===== src/rtl/branch_pkg.sv =====
// Shared definitions for the branch predict unit: branch condition codes,
// the 2-bit saturating counter state and the counter reset value.
package branch_pkg;

    localparam logic [2:0] F3_BEQ  = 3'b000;
    localparam logic [2:0] F3_BNE  = 3'b001;
    localparam logic [2:0] F3_BLT  = 3'b100;
    localparam logic [2:0] F3_BGE  = 3'b101;
    localparam logic [2:0] F3_BLTU = 3'b110;
    localparam logic [2:0] F3_BGEU = 3'b111;

    typedef enum logic [1:0] {
        SNT = 2'b00,
        WNT = 2'b01,
        WT  = 2'b10,
        ST  = 2'b11
    } cnt_t;

    localparam cnt_t CNT_RST = WNT;

endpackage


===== src/rtl/branch_cmp.sv =====
// Combinational branch condition evaluation; flags the two unused funct3 codes.
module branch_cmp
    import branch_pkg::*;
#(
    parameter int DW = 32
) (
    input  logic [DW-1:0] rd1_i,
    input  logic [DW-1:0] rd2_i,
    input  logic [2:0]    funct3_i,
    output logic          taken_o,
    output logic          illegal_o
);

    logic signed [DW-1:0] rd1_s;
    logic signed [DW-1:0] rd2_s;

    assign rd1_s = rd1_i;
    assign rd2_s = rd2_i;

    // Decode the condition and compare the operands
    always_comb begin
        taken_o   = 1'b0;
        illegal_o = 1'b0;
        case (funct3_i)
            F3_BEQ:  taken_o = (rd1_i == rd2_i);
            F3_BNE:  taken_o = (rd1_i != rd2_i);
            F3_BLT:  taken_o = (rd1_s <  rd2_s);
            F3_BGE:  taken_o = (rd1_s >= rd2_s);
            F3_BLTU: taken_o = (rd1_i <  rd2_i);
            F3_BGEU: taken_o = (rd1_i >= rd2_i);
            default: illegal_o = 1'b1;
        endcase
    end

endmodule


===== src/rtl/branch_predict_unit.sv =====
// Branch predict unit: 2-bit saturating counter table indexed by pc[IDX_W+1:2],
// zero-latency prediction and a one-cycle registered resolve result.
// Optional statistics counters are enabled by defining BRANCH_STATS_EN.
module branch_predict_unit
    import branch_pkg::*;
#(
    parameter int DW    = 32,
    parameter int PC_W  = 32,
    parameter int IDX_W = 4
) (
    input  logic            clk_i,
    input  logic            rst_ni,
    input  logic [PC_W-1:0] pred_pc_i,
    output logic            pred_taken_o,
    input  logic            res_valid_i,
    input  logic [PC_W-1:0] res_pc_i,
    input  logic [DW-1:0]   rd1_i,
    input  logic [DW-1:0]   rd2_i,
    input  logic [2:0]      funct3_i,
    input  logic            res_pred_i,
    output logic            out_valid_o,
    output logic            branch_o,
    output logic            mispredict_o,
    output logic            illegal_o
`ifdef BRANCH_STATS_EN
    ,
    output logic [31:0]     stat_branches_o,
    output logic [31:0]     stat_mispred_o
`endif
);

    localparam int ENTRIES = 1 << IDX_W;

    // Move a counter one step toward the outcome, clamping at ST and SNT
    function automatic cnt_t sat_update(input cnt_t cur, input logic taken);
        cnt_t nxt;
        nxt = cur;
        if (taken) begin
            if (cur != ST) nxt = cnt_t'(cur + 2'd1);
        end else begin
            if (cur != SNT) nxt = cnt_t'(cur - 2'd1);
        end
        return nxt;
    endfunction

    cnt_t             table_q [ENTRIES];
    logic [IDX_W-1:0] pred_idx;
    logic [IDX_W-1:0] res_idx;
    logic             cmp_taken;
    logic             cmp_illegal;
    logic             upd_en;
    logic             mis_now;
    logic             vld_p1;
    logic             branch_p1;
    logic             mis_p1;
    logic             ill_p1;
    logic             pc_unused;

    assign pred_idx = pred_pc_i[IDX_W+1:2];
    assign res_idx  = res_pc_i[IDX_W+1:2];
    assign pc_unused = ^{pred_pc_i[PC_W-1:IDX_W+2], pred_pc_i[1:0],
                         res_pc_i[PC_W-1:IDX_W+2], res_pc_i[1:0]};

    branch_cmp #(
        .DW(DW)
    ) u_cmp (
        .rd1_i     (rd1_i),
        .rd2_i     (rd2_i),
        .funct3_i  (funct3_i),
        .taken_o   (cmp_taken),
        .illegal_o (cmp_illegal)
    );

    assign upd_en  = res_valid_i && !cmp_illegal;
    assign mis_now = cmp_taken != res_pred_i;

    // Prediction reads the stored counter directly; a same-cycle update is not bypassed
    assign pred_taken_o = table_q[pred_idx][1];

    // Counter table: all entries WNT on reset, one saturating step per legal resolve
    always_ff @(posedge clk_i or negedge rst_ni) begin
        if (!rst_ni) begin
            for (int i = 0; i < ENTRIES; i++) table_q[i] <= CNT_RST;
        end else if (upd_en) begin
            table_q[res_idx] <= sat_update(table_q[res_idx], cmp_taken);
        end
    end

    // ---- stage p1: registered resolve result, zeroed when no request ----
    always_ff @(posedge clk_i or negedge rst_ni) begin
        if (!rst_ni) begin
            vld_p1    <= 1'b0;
            branch_p1 <= 1'b0;
            mis_p1    <= 1'b0;
            ill_p1    <= 1'b0;
        end else begin
            vld_p1    <= res_valid_i;
            branch_p1 <= upd_en && cmp_taken;
            mis_p1    <= upd_en && mis_now;
            ill_p1    <= res_valid_i && cmp_illegal;
        end
    end

    assign out_valid_o  = vld_p1;
    assign branch_o     = branch_p1;
    assign mispredict_o = mis_p1;
    assign illegal_o    = ill_p1;

`ifdef BRANCH_STATS_EN
    logic [31:0] stat_br_q;
    logic [31:0] stat_mis_q;

    // Free-running event counters; natural 32-bit wrap
    always_ff @(posedge clk_i or negedge rst_ni) begin
        if (!rst_ni) begin
            stat_br_q  <= 32'd0;
            stat_mis_q <= 32'd0;
        end else if (upd_en) begin
            stat_br_q <= stat_br_q + 32'd1;
            if (mis_now) stat_mis_q <= stat_mis_q + 32'd1;
        end
    end

    assign stat_branches_o = stat_br_q;
    assign stat_mispred_o  = stat_mis_q;
`endif

endmodule


===== config.mk =====
export PLATFORM = ihp-sg13g2
export DESIGN_NAME = branch_predict_unit
export DESIGN_NICKNAME = d
export VERILOG_FILES = /design/src/rtl/branch_pkg.sv /design/src/rtl/branch_cmp.sv /design/src/rtl/branch_predict_unit.sv
export SDC_FILE = /design/constraint.sdc
export NUM_CORES = 1
export LEC_CHECK = 0
export ABC_CLOCK_PERIOD_IN_PS = 3000
export BUFFER_PORTS_ARGS = -buffer_cell sg13g2_buf_4
export CORE_MARGIN = 35
export CORE_UTILIZATION = 56
export DETAILED_ROUTE_END_ITERATION = 10
export PLACE_DENSITY = 0.84
export SYNTH_ARGS = -nofsm -noshare
export SYNTH_HDL_FRONTEND = slang
export SYNTH_SLANG_ARGS = --single-unit
export TNS_END_PERCENT = 20

===== constraint.sdc =====
create_clock -name clk_i -period 3 [get_ports clk_i]
set_input_delay 0 -clock clk_i [delete_from_list [all_inputs] [get_ports clk_i]]
set_output_delay 0 -clock clk_i [all_outputs]
set_load 0.05 [all_outputs]

===== ihp-sg13g2_excerpts/config.mk =====
# Some lines of ihp-sg13g2/config.mk
# The design's config.mk overrides what is set with ?=.
export DONT_USE_CELLS += \
sg13g2_lgcp_1 \
sg13g2_sighold \
sg13g2_slgcp_1 \
sg13g2_dfrbp_2
export MIN_ROUTING_LAYER    ?= Metal2
export MAX_ROUTING_LAYER    ?= Metal5

===== ihp-sg13g2_excerpts/tech.lef =====
# Some lines of ihp-sg13g2/lef/sg13g2_tech.lef
LAYER Metal1
  TYPE ROUTING ;
  DIRECTION HORIZONTAL ;
  PITCH 0.42 ;
  WIDTH 0.16 ;
END Metal1
LAYER Metal2
  TYPE ROUTING ;
  DIRECTION VERTICAL ;
  PITCH 0.48 ;
  WIDTH 0.20 ;
END Metal2
LAYER Metal3
  TYPE ROUTING ;
  DIRECTION HORIZONTAL ;
  PITCH 0.42 ;
  WIDTH 0.20 ;
END Metal3
LAYER Metal4
  TYPE ROUTING ;
  DIRECTION VERTICAL ;
  PITCH 0.48 ;
  WIDTH 0.20 ;
END Metal4
LAYER Metal5
  TYPE ROUTING ;
  DIRECTION HORIZONTAL ;
  PITCH 0.42 ;
  WIDTH 0.20 ;
END Metal5
# Some lines of ihp-sg13g2/lef/sg13g2_stdcell.lef
SITE CoreSite
  CLASS CORE ;
  SIZE 0.48 BY 3.78 ;
END CoreSite

===== ihp-sg13g2_excerpts/setRC.tcl =====
# Some lines of ihp-sg13g2/setRC.tcl
# Resistance in kohm and capacitance in pF, per um of wire. Final timing uses extracted values instead.
set_layer_rc -layer Metal2 -resistance 2.53519E-03 -capacitance 1.69121E-04
set_layer_rc -layer Metal3 -resistance 1.54329E-03 -capacitance 1.82832E-04
set_layer_rc -layer Metal4 -resistance 6.31424E-04 -capacitance 1.66454E-04
set_layer_rc -layer Metal5 -resistance 6.84051E-04 -capacitance 8.57431E-05
set_wire_rc -signal -resistance 2.07259E-03 -capacitance 1.73072E-04
set_wire_rc -clock -resistance 2.48603E-03 -capacitance 1.44812E-04

===== ihp-sg13g2_excerpts/cells.lib =====
/* An excerpt, not the whole library; the values are those that the flow read. It holds, for a
   selection of cell families, the type with the most total area after synthesis. It also covers
   part of the worst setup path after layout. Delay tables are given for some arcs of that path, cut
   to the rows and columns near its slews and loads. Of an arc's conditions, only those that set its
   delay on the path are kept. Other cells, attributes and tables are omitted. */
/* ihp-sg13g2/lib/sg13g2_stdcell_typ_1p20V_25C.lib */
library (sg13g2_stdcell_typ_1p20V_25C) {
  delay_model : table_lookup;
  capacitive_load_unit (1,pf);
  leakage_power_unit : "1pW";
  time_unit : "1ns";
  voltage_unit : "1V";
  nom_temperature : 25;
  nom_voltage : 1.2;
  operating_conditions (sg13g2_stdcell_typ_1p20V_25C) {
    process : 1;
    temperature : 25;
    voltage : 1.2;
  }
  lu_table_template (TIMING_DELAY_7x7ds1) {
    variable_1 : input_net_transition;
    variable_2 : total_output_net_capacitance;
  }
  cell (sg13g2_dfrbpq_1) {
    area : 48.9888;
    cell_leakage_power : 510.516;
    pin (Q) {
      direction : "output";
      function : "IQ";
    }
    pin (CLK) {
      direction : "input";
      capacitance : 0.00276968;
      rise_capacitance : 0.00296935;
      fall_capacitance : 0.00253673;
    }
    pin (D) {
      direction : "input";
      capacitance : 0.00141962;
      rise_capacitance : 0.00140953;
      fall_capacitance : 0.00142972;
    }
    pin (RESET_B) {
      direction : "input";
      capacitance : 0.00508666;
      rise_capacitance : 0.00509659;
      fall_capacitance : 0.00507838;
    }
    ff (IQ,IQN) {
      clear : "RESET_B'";
      clocked_on : "CLK";
      next_state : "D";
    }
  }
  cell (sg13g2_mux4_1) {
    area : 38.1024;
    cell_leakage_power : 464.975;
    pin (X) {
      direction : "output";
      function : "(A0*(!S0*!S1))+(A1*(S0*!S1))+(A2*(!S0*S1))+(A3*(S0*S1))";
    }
    pin (A0) {
      direction : "input";
      capacitance : 0.0027824;
      rise_capacitance : 0.00282588;
      fall_capacitance : 0.00273892;
    }
    pin (A1) {
      direction : "input";
      capacitance : 0.00275974;
      rise_capacitance : 0.00280055;
      fall_capacitance : 0.00271894;
    }
    pin (A2) {
      direction : "input";
      capacitance : 0.00278105;
      rise_capacitance : 0.0028228;
      fall_capacitance : 0.0027393;
    }
    pin (A3) {
      direction : "input";
      capacitance : 0.00284281;
      rise_capacitance : 0.00288339;
      fall_capacitance : 0.00280222;
    }
    pin (S0) {
      direction : "input";
      capacitance : 0.00824878;
      rise_capacitance : 0.00983066;
      fall_capacitance : 0.0066669;
    }
    pin (S1) {
      direction : "input";
      capacitance : 0.00501805;
      rise_capacitance : 0.0050733;
      fall_capacitance : 0.0049628;
    }
  }
  cell (sg13g2_nand4_1) {
    area : 10.8864;
    pin (Y) {
      direction : "output";
      function : "!(A*B*C*D)";
      timing () {
        related_pin : "B";
        timing_sense : negative_unate;
        timing_type : combinational;
        cell_fall (TIMING_DELAY_7x7ds1) {
          index_1 ("0.174, 0.3294");
          index_2 ("0.001, 0.0234, 0.039");
          values ( \
            "0.115536, 0.311595, 0.435433", \
            "0.142168, 0.366828, 0.495835" \
          );
        }
      }
    }
    pin (A) {
      direction : "input";
      capacitance : 0.00287103;
      rise_capacitance : 0.00290247;
      fall_capacitance : 0.00283958;
    }
    pin (B) {
      direction : "input";
      capacitance : 0.00301034;
      rise_capacitance : 0.00310698;
      fall_capacitance : 0.00291369;
    }
    pin (C) {
      direction : "input";
      capacitance : 0.00302907;
      rise_capacitance : 0.00313842;
      fall_capacitance : 0.00291972;
    }
    pin (D) {
      direction : "input";
      capacitance : 0.00299934;
      rise_capacitance : 0.00312127;
      fall_capacitance : 0.00287742;
    }
  }
  cell (sg13g2_nor2_1) {
    area : 7.2576;
    pin (Y) {
      direction : "output";
      function : "!(A+B)";
      timing () {
        related_pin : "B";
        timing_sense : negative_unate;
        timing_type : combinational;
        cell_rise (TIMING_DELAY_7x7ds1) {
          index_1 ("0.174, 0.3294");
          index_2 ("0.001, 0.0234");
          values ( \
            "0.0706742, 0.236449", \
            "0.0875366, 0.294866" \
          );
        }
      }
    }
    pin (A) {
      direction : "input";
      capacitance : 0.00304068;
      rise_capacitance : 0.00301218;
      fall_capacitance : 0.00306918;
    }
    pin (B) {
      direction : "input";
      capacitance : 0.00291906;
      rise_capacitance : 0.00299277;
      fall_capacitance : 0.00284534;
    }
  }
  cell (sg13g2_nor2b_1) {
    area : 9.072;
    cell_leakage_power : 130.258;
    pin (Y) {
      direction : "output";
      function : "!(A+!B_N)";
    }
    pin (A) {
      direction : "input";
      capacitance : 0.00292348;
      rise_capacitance : 0.00299738;
      fall_capacitance : 0.00284958;
    }
    pin (B_N) {
      direction : "input";
      capacitance : 0.00226593;
      rise_capacitance : 0.00229613;
      fall_capacitance : 0.00223574;
    }
  }
  cell (sg13g2_o21ai_1) {
    area : 9.072;
    cell_leakage_power : 126.64;
    pin (Y) {
      direction : "output";
      function : "!((A1+A2)*B1)";
      timing () {
        related_pin : "A2";
        timing_sense : negative_unate;
        timing_type : combinational;
        cell_rise (TIMING_DELAY_7x7ds1) {
          index_1 ("0.0186, 0.0966, 0.174");
          index_2 ("0.0234, 0.039");
          values ( \
            "0.216364, 0.323736", \
            "0.251992, 0.359716", \
            "0.286795, 0.394957" \
          );
        }
      }
    }
    pin (A1) {
      direction : "input";
      capacitance : 0.00337155;
      rise_capacitance : 0.00346418;
      fall_capacitance : 0.00327892;
    }
    pin (A2) {
      direction : "input";
      capacitance : 0.0033406;
      rise_capacitance : 0.00352754;
      fall_capacitance : 0.00315366;
    }
    pin (B1) {
      direction : "input";
      capacitance : 0.00320963;
      rise_capacitance : 0.00329962;
      fall_capacitance : 0.00311964;
    }
  }
  cell (sg13g2_xor2_1) {
    area : 14.5152;
    pin (X) {
      direction : "output";
      function : "(A^B)";
      timing () {
        related_pin : "A";
        timing_sense : positive_unate;
        timing_type : combinational;
        when : "!B";
        cell_fall (TIMING_DELAY_7x7ds1) {
          index_1 ("0.0186, 0.0966");
          index_2 ("0.001, 0.0234, 0.039");
          values ( \
            "0.0876569, 0.14919, 0.184604", \
            "0.116582, 0.179129, 0.214719" \
          );
        }
      }
    }
    pin (A) {
      direction : "input";
      capacitance : 0.00574527;
      rise_capacitance : 0.00581365;
      fall_capacitance : 0.00567688;
    }
    pin (B) {
      direction : "input";
      capacitance : 0.00513561;
      rise_capacitance : 0.00521677;
      fall_capacitance : 0.00505445;
    }
  }
}

-- Word level (Yosys, flattened, before mapping)
Index checks and enable logic that the tools add are counted.
- register bits: 36
- latch bits: 0
- bits in writable memories: 0
- memory bits (read-only): 0
- input port bits: 135
- logic and storage cells: 63
- memories: 0
- add/subtract/negate cells: 2
- $mul: 0
- div/mod/pow operators: 0
- order comparisons: 7
- equality and inequality tests: 9
- shift operators: 0
- muxes and demuxes: 15
- bitwise operators: 2
- reduce and logical (&&, ||, !) cells: 8
- operator list (operator ; count):
    $ge 32x32->1 ; 2
    $lt 32x32->1 ; 2
    $bwmux 32 ; 1
    $eq 32x32->1 ; 1
    $ne 32x32->1 ; 1
    $mux 2 ; 9
    $bmux 2 s4 ; 2
    $eq 3x3->1 const B ; 4
    $ge 5x5->1 const B ; 2
    $not 4->5 ; 2
    $demux 2 s4 ; 1
    $pmux 1 s6 ; 1
    $reduce_or 6->1 ; 1
    $logic_and 1x1->1 ; 5
    $lt 5x1->1 const B ; 1
    $eq 3x1->1 const B ; 1
    $logic_not 3->1 ; 1
    $add 2x1->2 const B ; 1
    $ne 2x2->1 const B ; 1
    $reduce_bool 2->1 ; 1
    $sub 2x1->2 const B ; 1
    $mux 1 ; 1
    $ne 1x1->1 ; 1

-- Longest topological paths before layout
- word-level depth: 9
- mapped depth: 12
- mapped depth without buffers: 9

-- By module
Synthesis repeated with hierarchy kept, for this count alone.
- cell total of the unflattened synthesis: 363
- area total of the unflattened synthesis: 5650.0 sq um
- modules (own cells, without submodules) (module ; instances ; cells each ; area each (sq um) ; sequential area each (sq um)):
    branch_predict_unit ; 1 ; 142 ; 3467.3 ; 1763.6
    branch_cmp ; 1 ; 221 ; 2182.7 ; 0.0

-- Least setup slack after synthesis
No wires, ideal clock.
- kind: input -> register
- start: input port res_pc_i[2]
- end: register table_q[30] (netlist name)
- library setup time: 130 ps
- arrival: 1391 ps
- required time: 2870 ps
- path slack: 1479 ps
- cell stages on the path: 11
- path buffers: 4
- cells stage by stage: buf_1 -> buf_2 -> mux4_1 -> mux4_1 -> nor2_1 -> nor2_1 -> nand3_1 -> buf_4 -> buf_2 -> nand4_1 -> o21ai_1
- cells in the longest elaborated chain, start to end: 9
- elaborated cells on any way between the ends: 18
- those cells by class: add/sub: 2; order compare: 2; eq/ne: 1; mux: 10; bitwise: 1; reduce/logical: 2
- ends and longest elaborated chain (item ; line ; RTL):
    from (decl) ; branch_predict_unit.sv:16 ; input logic [PC_W-1:0] res_pc_i,
    $not 4->5 (implied by the code) (*) ; branch_predict_unit.sv:85 ; table_q[res_idx] <= sat_update(table_q[res_idx], cmp_taken);
    $bmux 2 s4 ; branch_predict_unit.sv:85 ;
    $mux 2 (implied by the code) (2 in series) ; branch_predict_unit.sv:85 ;
    $sub 2x1->2 (tied with other cells) ; branch_predict_unit.sv:41 ; if (cur != SNT) nxt = cnt_t'(cur - 2'd1);
    $mux 2 (on tied branches) ; branch_predict_unit.sv:41, branch_predict_unit.sv:39 ;
    $mux 2 ; branch_predict_unit.sv:38 ; if (taken) begin
    $mux 2 ; branch_predict_unit.sv:84 ; end else if (upd_en) begin
    $bwmux 32 (*) ; branch_predict_unit.sv:85 ;
    to (signal, indexed assignment) ; branch_predict_unit.sv:85 ;
    to (decl) ; branch_predict_unit.sv:46 ; cnt_t table_q [ENTRIES];
Every way passes the cells marked *; elsewhere a longest branch is shown, timed or not. The select of a mux whose other input is x is not followed.
A chain may end at the register's enable or synchronous reset.

-- Final worst setup path
- start: input port rd2_i[28]
- end: register table_q[1] (netlist name)
- cells in the longest elaborated chain, start to end: 5
- elaborated cells on any way between the ends: 10
- those cells by class: order compare: 4; eq/ne: 2; mux: 4
- ends and longest elaborated chain (item ; line ; RTL):
    from (decl) ; branch_predict_unit.sv:18 ; input logic [DW-1:0] rd2_i,
    $ge 32x32->1 (tied with other cells) ; branch_cmp.sv:30 ; F3_BGEU: taken_o = (rd1_i >= rd2_i);
    $pmux 1 s6 (*) ; branch_cmp.sv:24 ; case (funct3_i)
    $mux 2 (*) ; branch_predict_unit.sv:38 ;
    $mux 2 (*) ; branch_predict_unit.sv:84 ;
    $bwmux 32 (*) ; branch_predict_unit.sv:85 ;
Marks and branches as above.

-- Use of the excerpt's cells after synthesis
- cells by type (cell ; count ; area of all instances (sq um)):
    dfrbpq_1 ; 36 ; 1763.6
    mux4_1 ; 15 ; 571.5
    o21ai_1 ; 35 ; 317.5
    nor2b_1 ; 33 ; 299.4
    xor2_1 ; 18 ; 261.3
    nand4_1 ; 15 ; 163.3
    nor2_1 ; 14 ; 101.6
    other types (27) ; 259 ; 2468.8
    all cells ; 425 ; 5947.0

-- Slew, load and delay along the final worst setup path
With extracted wires. A load is pins plus wire; the timer also models wire resistance, so a delay can differ from the table's value at that load.
- kind: input -> register
- arrival at the input port: 0.0000 ns
- arcs (cell ; arc ; edges ; input wire delay (ns) ; input transition (ns) ; fanout ; load capacitance (pF) ; cell delay (ns)):
    buf_4 ; A->X ; fall->fall ; 0.0001 ; 0.0002 ; 4 ; 0.0200 ; 0.0666
    xor2_1 ; A->X ; fall->fall ; 0.0003 ; 0.0286 ; 1 ; 0.0076 ; 0.1095
    nor4_2 ; B->Y ; fall->rise ; 0.0001 ; 0.0631 ; 4 ; 0.0157 ; 0.2090
    nand4_1 ; B->Y ; rise->fall ; 0.0002 ; 0.1864 ; 3 ; 0.0146 ; 0.2378
    nor2_1 ; B->Y ; fall->rise ; 0.0002 ; 0.2008 ; 2 ; 0.0073 ; 0.1220
    nand4_1 ; A->Y ; rise->fall ; 0.0000 ; 0.1029 ; 1 ; 0.0052 ; 0.1194
    o21ai_1 ; A2->Y ; fall->rise ; 0.0001 ; 0.1019 ; 6 ; 0.0280 ; 0.2856
    and4_1 ; B->X ; rise->rise ; 0.0004 ; 0.2996 ; 5 ; 0.0208 ; 0.2870
    buf_1 ; A->X ; rise->rise ; 0.0002 ; 0.1114 ; 7 ; 0.0290 ; 0.1688
    buf_1 ; A->X ; rise->rise ; 0.0003 ; 0.1243 ; 6 ; 0.0258 ; 0.1636
    nor4_1 ; D->Y ; rise->fall ; 0.0004 ; 0.1118 ; 1 ; 0.0042 ; 0.0648
    a21oi_1 ; A2->Y ; fall->rise ; 0.0000 ; 0.0521 ; 1 ; 0.0064 ; 0.0991
- arrival: 1.9357 ns
- required time: 3.0907 ns
- path slack: 1.1550 ns

==> key figures <==
Status
  • Status: completed

Synthesis
  • Synth Register Bits: 36
  • Seq/Total Area, Yosys: 0.297
  • Mapped cell area: a little under 0.006 mm2
  • Post-Synthesis Cells: 425
  • Complex-gate fraction of the synthesized area: 0.137
  • Post-synthesis xor/xnor area fraction: 0.0464
  • Post-synthesis mux area share: 0.0992
  • Post-Syn Nets: 560
  • Simple-Gate Fraction of Synth Area: 0.342
  • Main combinational cell family by area after synthesis: simple AND/OR/NAND/NOR gates
  • Netlist cell types: 34
  • Syn Area/Cell: 14.0 um2
  • Yosys warning count: 1

Worst setup path
  • Crit. End Element: register
  • R2r endpoint: table_q[1]$_DFFE_PN0P_
  • R2R Setup Slk: 1.30 ns
  • Cell Chain, Critical Path: buf_4, xor2_1, nor4_2, nand4_1, nor2_1, nand4_1, o21ai_1, and4_1, buf_1, buf_1, nor4_1, a21oi_1
  • Critical path class: in -> reg
  • Crit path DAT: 1.94 ns
  • Critical path launch point type: input port
  • FF-to-FF path depth: 9
  • CP Max Fanout: 7
  • Crit path required time: 3.09 ns
  • Max stage delay on crit path: roughly 0.29 ns
  • Top delay family on crit path: simple AND/OR/NAND/NOR gates
  • Critical path buffers and inverters: 3
  • Reg2reg start: table_q[1]$_DFFE_PN0P_
  • Critical path's slowest cell: o21ai_1

Clocking
  • Total CTS buffers: 9
  • Clk sinks: 36
  • Clock root cell: buf_4
  • Clock transition at the registers of the reported paths: 0.04 ns
  • Post-CTS Resized: 0
  • H-tree Lvls: 3
  • Clk buf depth: 2
  • Worst-Skew Late Latency: between 0.2 and 0.25 ns
  • CTS tree: built

Min path
  • Hold crit path type: in -> reg
  • WHS Endpoint: mispredict_o$_DFF_PN0_
  • Hold_sp: res_pred_i
  • Hold Path Stages: 3

Die
  • FP Rows: 26
  • Full die area: 0.0299 mm2
  • Die Span Y: 173 um
  • Tapcell Cnt: 0
  • Initial core utilization: 0.589
  • Io pins: 140
  • Die W: 173 um
  • Area of the core: 0.0101 mm2

STA
  • Worst-margin pin slew: 0.442 ns
  • Period utilisation layout: 0.615
  • Worst Skew: about 0.0063 ns
  • Final setup vio count: 0
  • Final hold viol count: 0
  • Final Hold Slack: 0.0207 ns
  • Worst Setup Slack, final: 1.15 ns
  • Max-fanout violation count: 0
  • Max-slew violations: 0
  • Slew headroom: 0.824
  • RSZ-0062 raised after global routing: no
  • Achievable Freq: ~540 MHz
  • Final setup TNS: 0 ns
  • Min Tclk post-route: 1.85 ns

Final layout
  • Most frequent cells in the layout: buf_4, inv_1, nand2_1, dfrbpq_1, o21ai_1
  • Final std cells w/o fill: 524
  • Nets@finish: 657
  • Ratio of cells with drive above 1 in the final layout: 0.191
  • P&R area growth vs syn: 21.8%
  • Post-route cell area: about 0.0072 mm2
  • Most common cell after layout, fill and taps aside: buf_4
  • Antenna cells: 0
  • End-of-flow core utilization: 0.718

Global routing
  • Antenna violations before repair: 0
  • Global-route wire length before repair: ~22000 um
  • Largest net degree at the start of global routing: 9
  • GR Util All Layers: 0.0636
  • GR Overflow Total: 0
  • Vias in the first global route: 3362

Placement
  • Dpl hpwl: around 13000 um
  • PortBufs: between 80 and 90
  • Final GP Congestion: 0.546
  • Placed Cells: a little over 500
  • Dpl cell area: 0.00704 mm2
  • Place WS: 0.937 ns

Routing
  • Per-cell routed wire length: 27.9 um
  • DR pass1 iterations: 4
  • Drt total wl: between 10000 and 15000 um
  • Initial drt markers: between 200 and 250
  • Vias per inst: approximately 6.7
  • Vias: between 3000 and 4000
  • Metal3 WL post-DR: roughly 6500 um
  • Final ANT Viol Nets: 0
  • DR WL Metal4: 479 um
  • Metal2 WL: 7550 um
  • Drt drc: 0

Power and ir drop
  • Static Leakage: roughly 230 nW
  • Pwr Total: 1.55 mW
  • Maximum vdd ir drop: 3940 uV
  • P per Cell Area: 214 mW/mm2

Job
  • Max-Cap Viols: 0
[synth_stat cells]
cell type | count | area share
mux2_1 | 1 | 0.0031
or3_2 | 1 | 0.0024
xor2_1 | 18 | 0.044
a21oi_2 | 2 | 0.0049
buf_8 | 5 | 0.020
nor2_1 | 14 | 0.017
nor4_1 | 12 | 0.022
nand2_1 | 40 | 0.049
inv_1 | 41 | 0.038
and2_1 | 6 | 0.0092
nand2b_1 | 32 | 0.049
or2_1 | 2 | 0.0031
a21oi_1 | 11 | 0.017
or4_1 | 3 | 0.0073
nor3_2 | 1 | 0.0027
buf_2 | 7 | 0.011
a22oi_1 | 17 | 0.031
a221oi_1 | 9 | 0.022
a21o_2 | 1 | 0.0024
nor3_1 | 29 | 0.044
o21ai_1 | 35 | 0.053
and3_1 | 4 | 0.0085
nor4_2 | 3 | 0.011
a21o_1 | 3 | 0.0064
nor2b_1 | 33 | 0.050
mux4_1 | 15 | 0.096
nand3b_1 | 7 | 0.015
and4_1 | 3 | 0.0073
nand4_1 | 15 | 0.027
buf_4 | 2 | 0.0049
nand3_1 | 11 | 0.017
buf_1 | 5 | 0.0061
xnor2_1 | 1 | 0.0024
dfrbpq_1 | 36 | 0.30
[flip-flops by register name, indices dropped and copies added (netlist names)]
name,cells
table_q,32
branch_o,1
illegal_o,1
mispredict_o,1
out_valid_o,1
[area by class of cell]
class / instances / area [um2]
inverter: 41 / 223
clock inverter: 4 / 21.8
multi-input combinational: 329 / 3710
sequential: 36 / 1760
timing repair buffer: 105 / 1390
clock buffer: 9 / 131
fill: 477 / 2850
[worst register-to-register path: cells and delay by family, from the launching register on]
family	cells	stage delay (ns)
buffers and inverters	2	0.31
DFF	1	0.20
and+or+nand+nor	3	0.41
muxes	2	0.48
AOI/OAI and AO/OA	2	0.17
[cells by family after synthesis]
family	count (synthesis)
AND/OR/NAND/NOR	216
AO/OA/AOI/OAI	78
buffers and inverters	60
flip-flops	36
XOR/XNOR	19
multiplexers	16
[how the worst max path moves through the flow]
stage           startpoint                       to  slack [ns]  depth (start not counted)
3_3_place_gp     rd2_i[27]   table_q[1]$_DFFE_PN0P_        1.02                         12
3_5_place_dp     rd2_i[28]  table_q[16]$_DFFE_PN1P_        0.94                         11
4_1_cts          rd2_i[28]  table_q[16]$_DFFE_PN1P_        1.15                         11
6_report         rd2_i[28]   table_q[1]$_DFFE_PN0P_        1.15                         12
5_1_grt          rd2_i[28]   table_q[1]$_DFFE_PN0P_         1.0                         12
2_1_floorplan  res_pc_i[2]  table_q[30]$_DFFE_PN1P_        1.48                         11
[report_power, final]
part	internal, mW	total [mW]	switching (mW)
Combinational	0.227	0.460	0.233
Sequential	0.818	0.872	0.0542
Clock	0.114	0.220	0.107
Total	1.16	1.55	0.394
[metal layers]
metal	track usage	part of all wire
Metal5	0	0.0019
Metal2	0.158	0.52
Metal4	0	0.033
Metal3	0.102	0.45
[repair_timing]
item	in CTS	in global routing
hold buffers	3	0
hold endpoints to repair	7	0
setup buffers	0	0
Power figures use the tool's default switching activity.
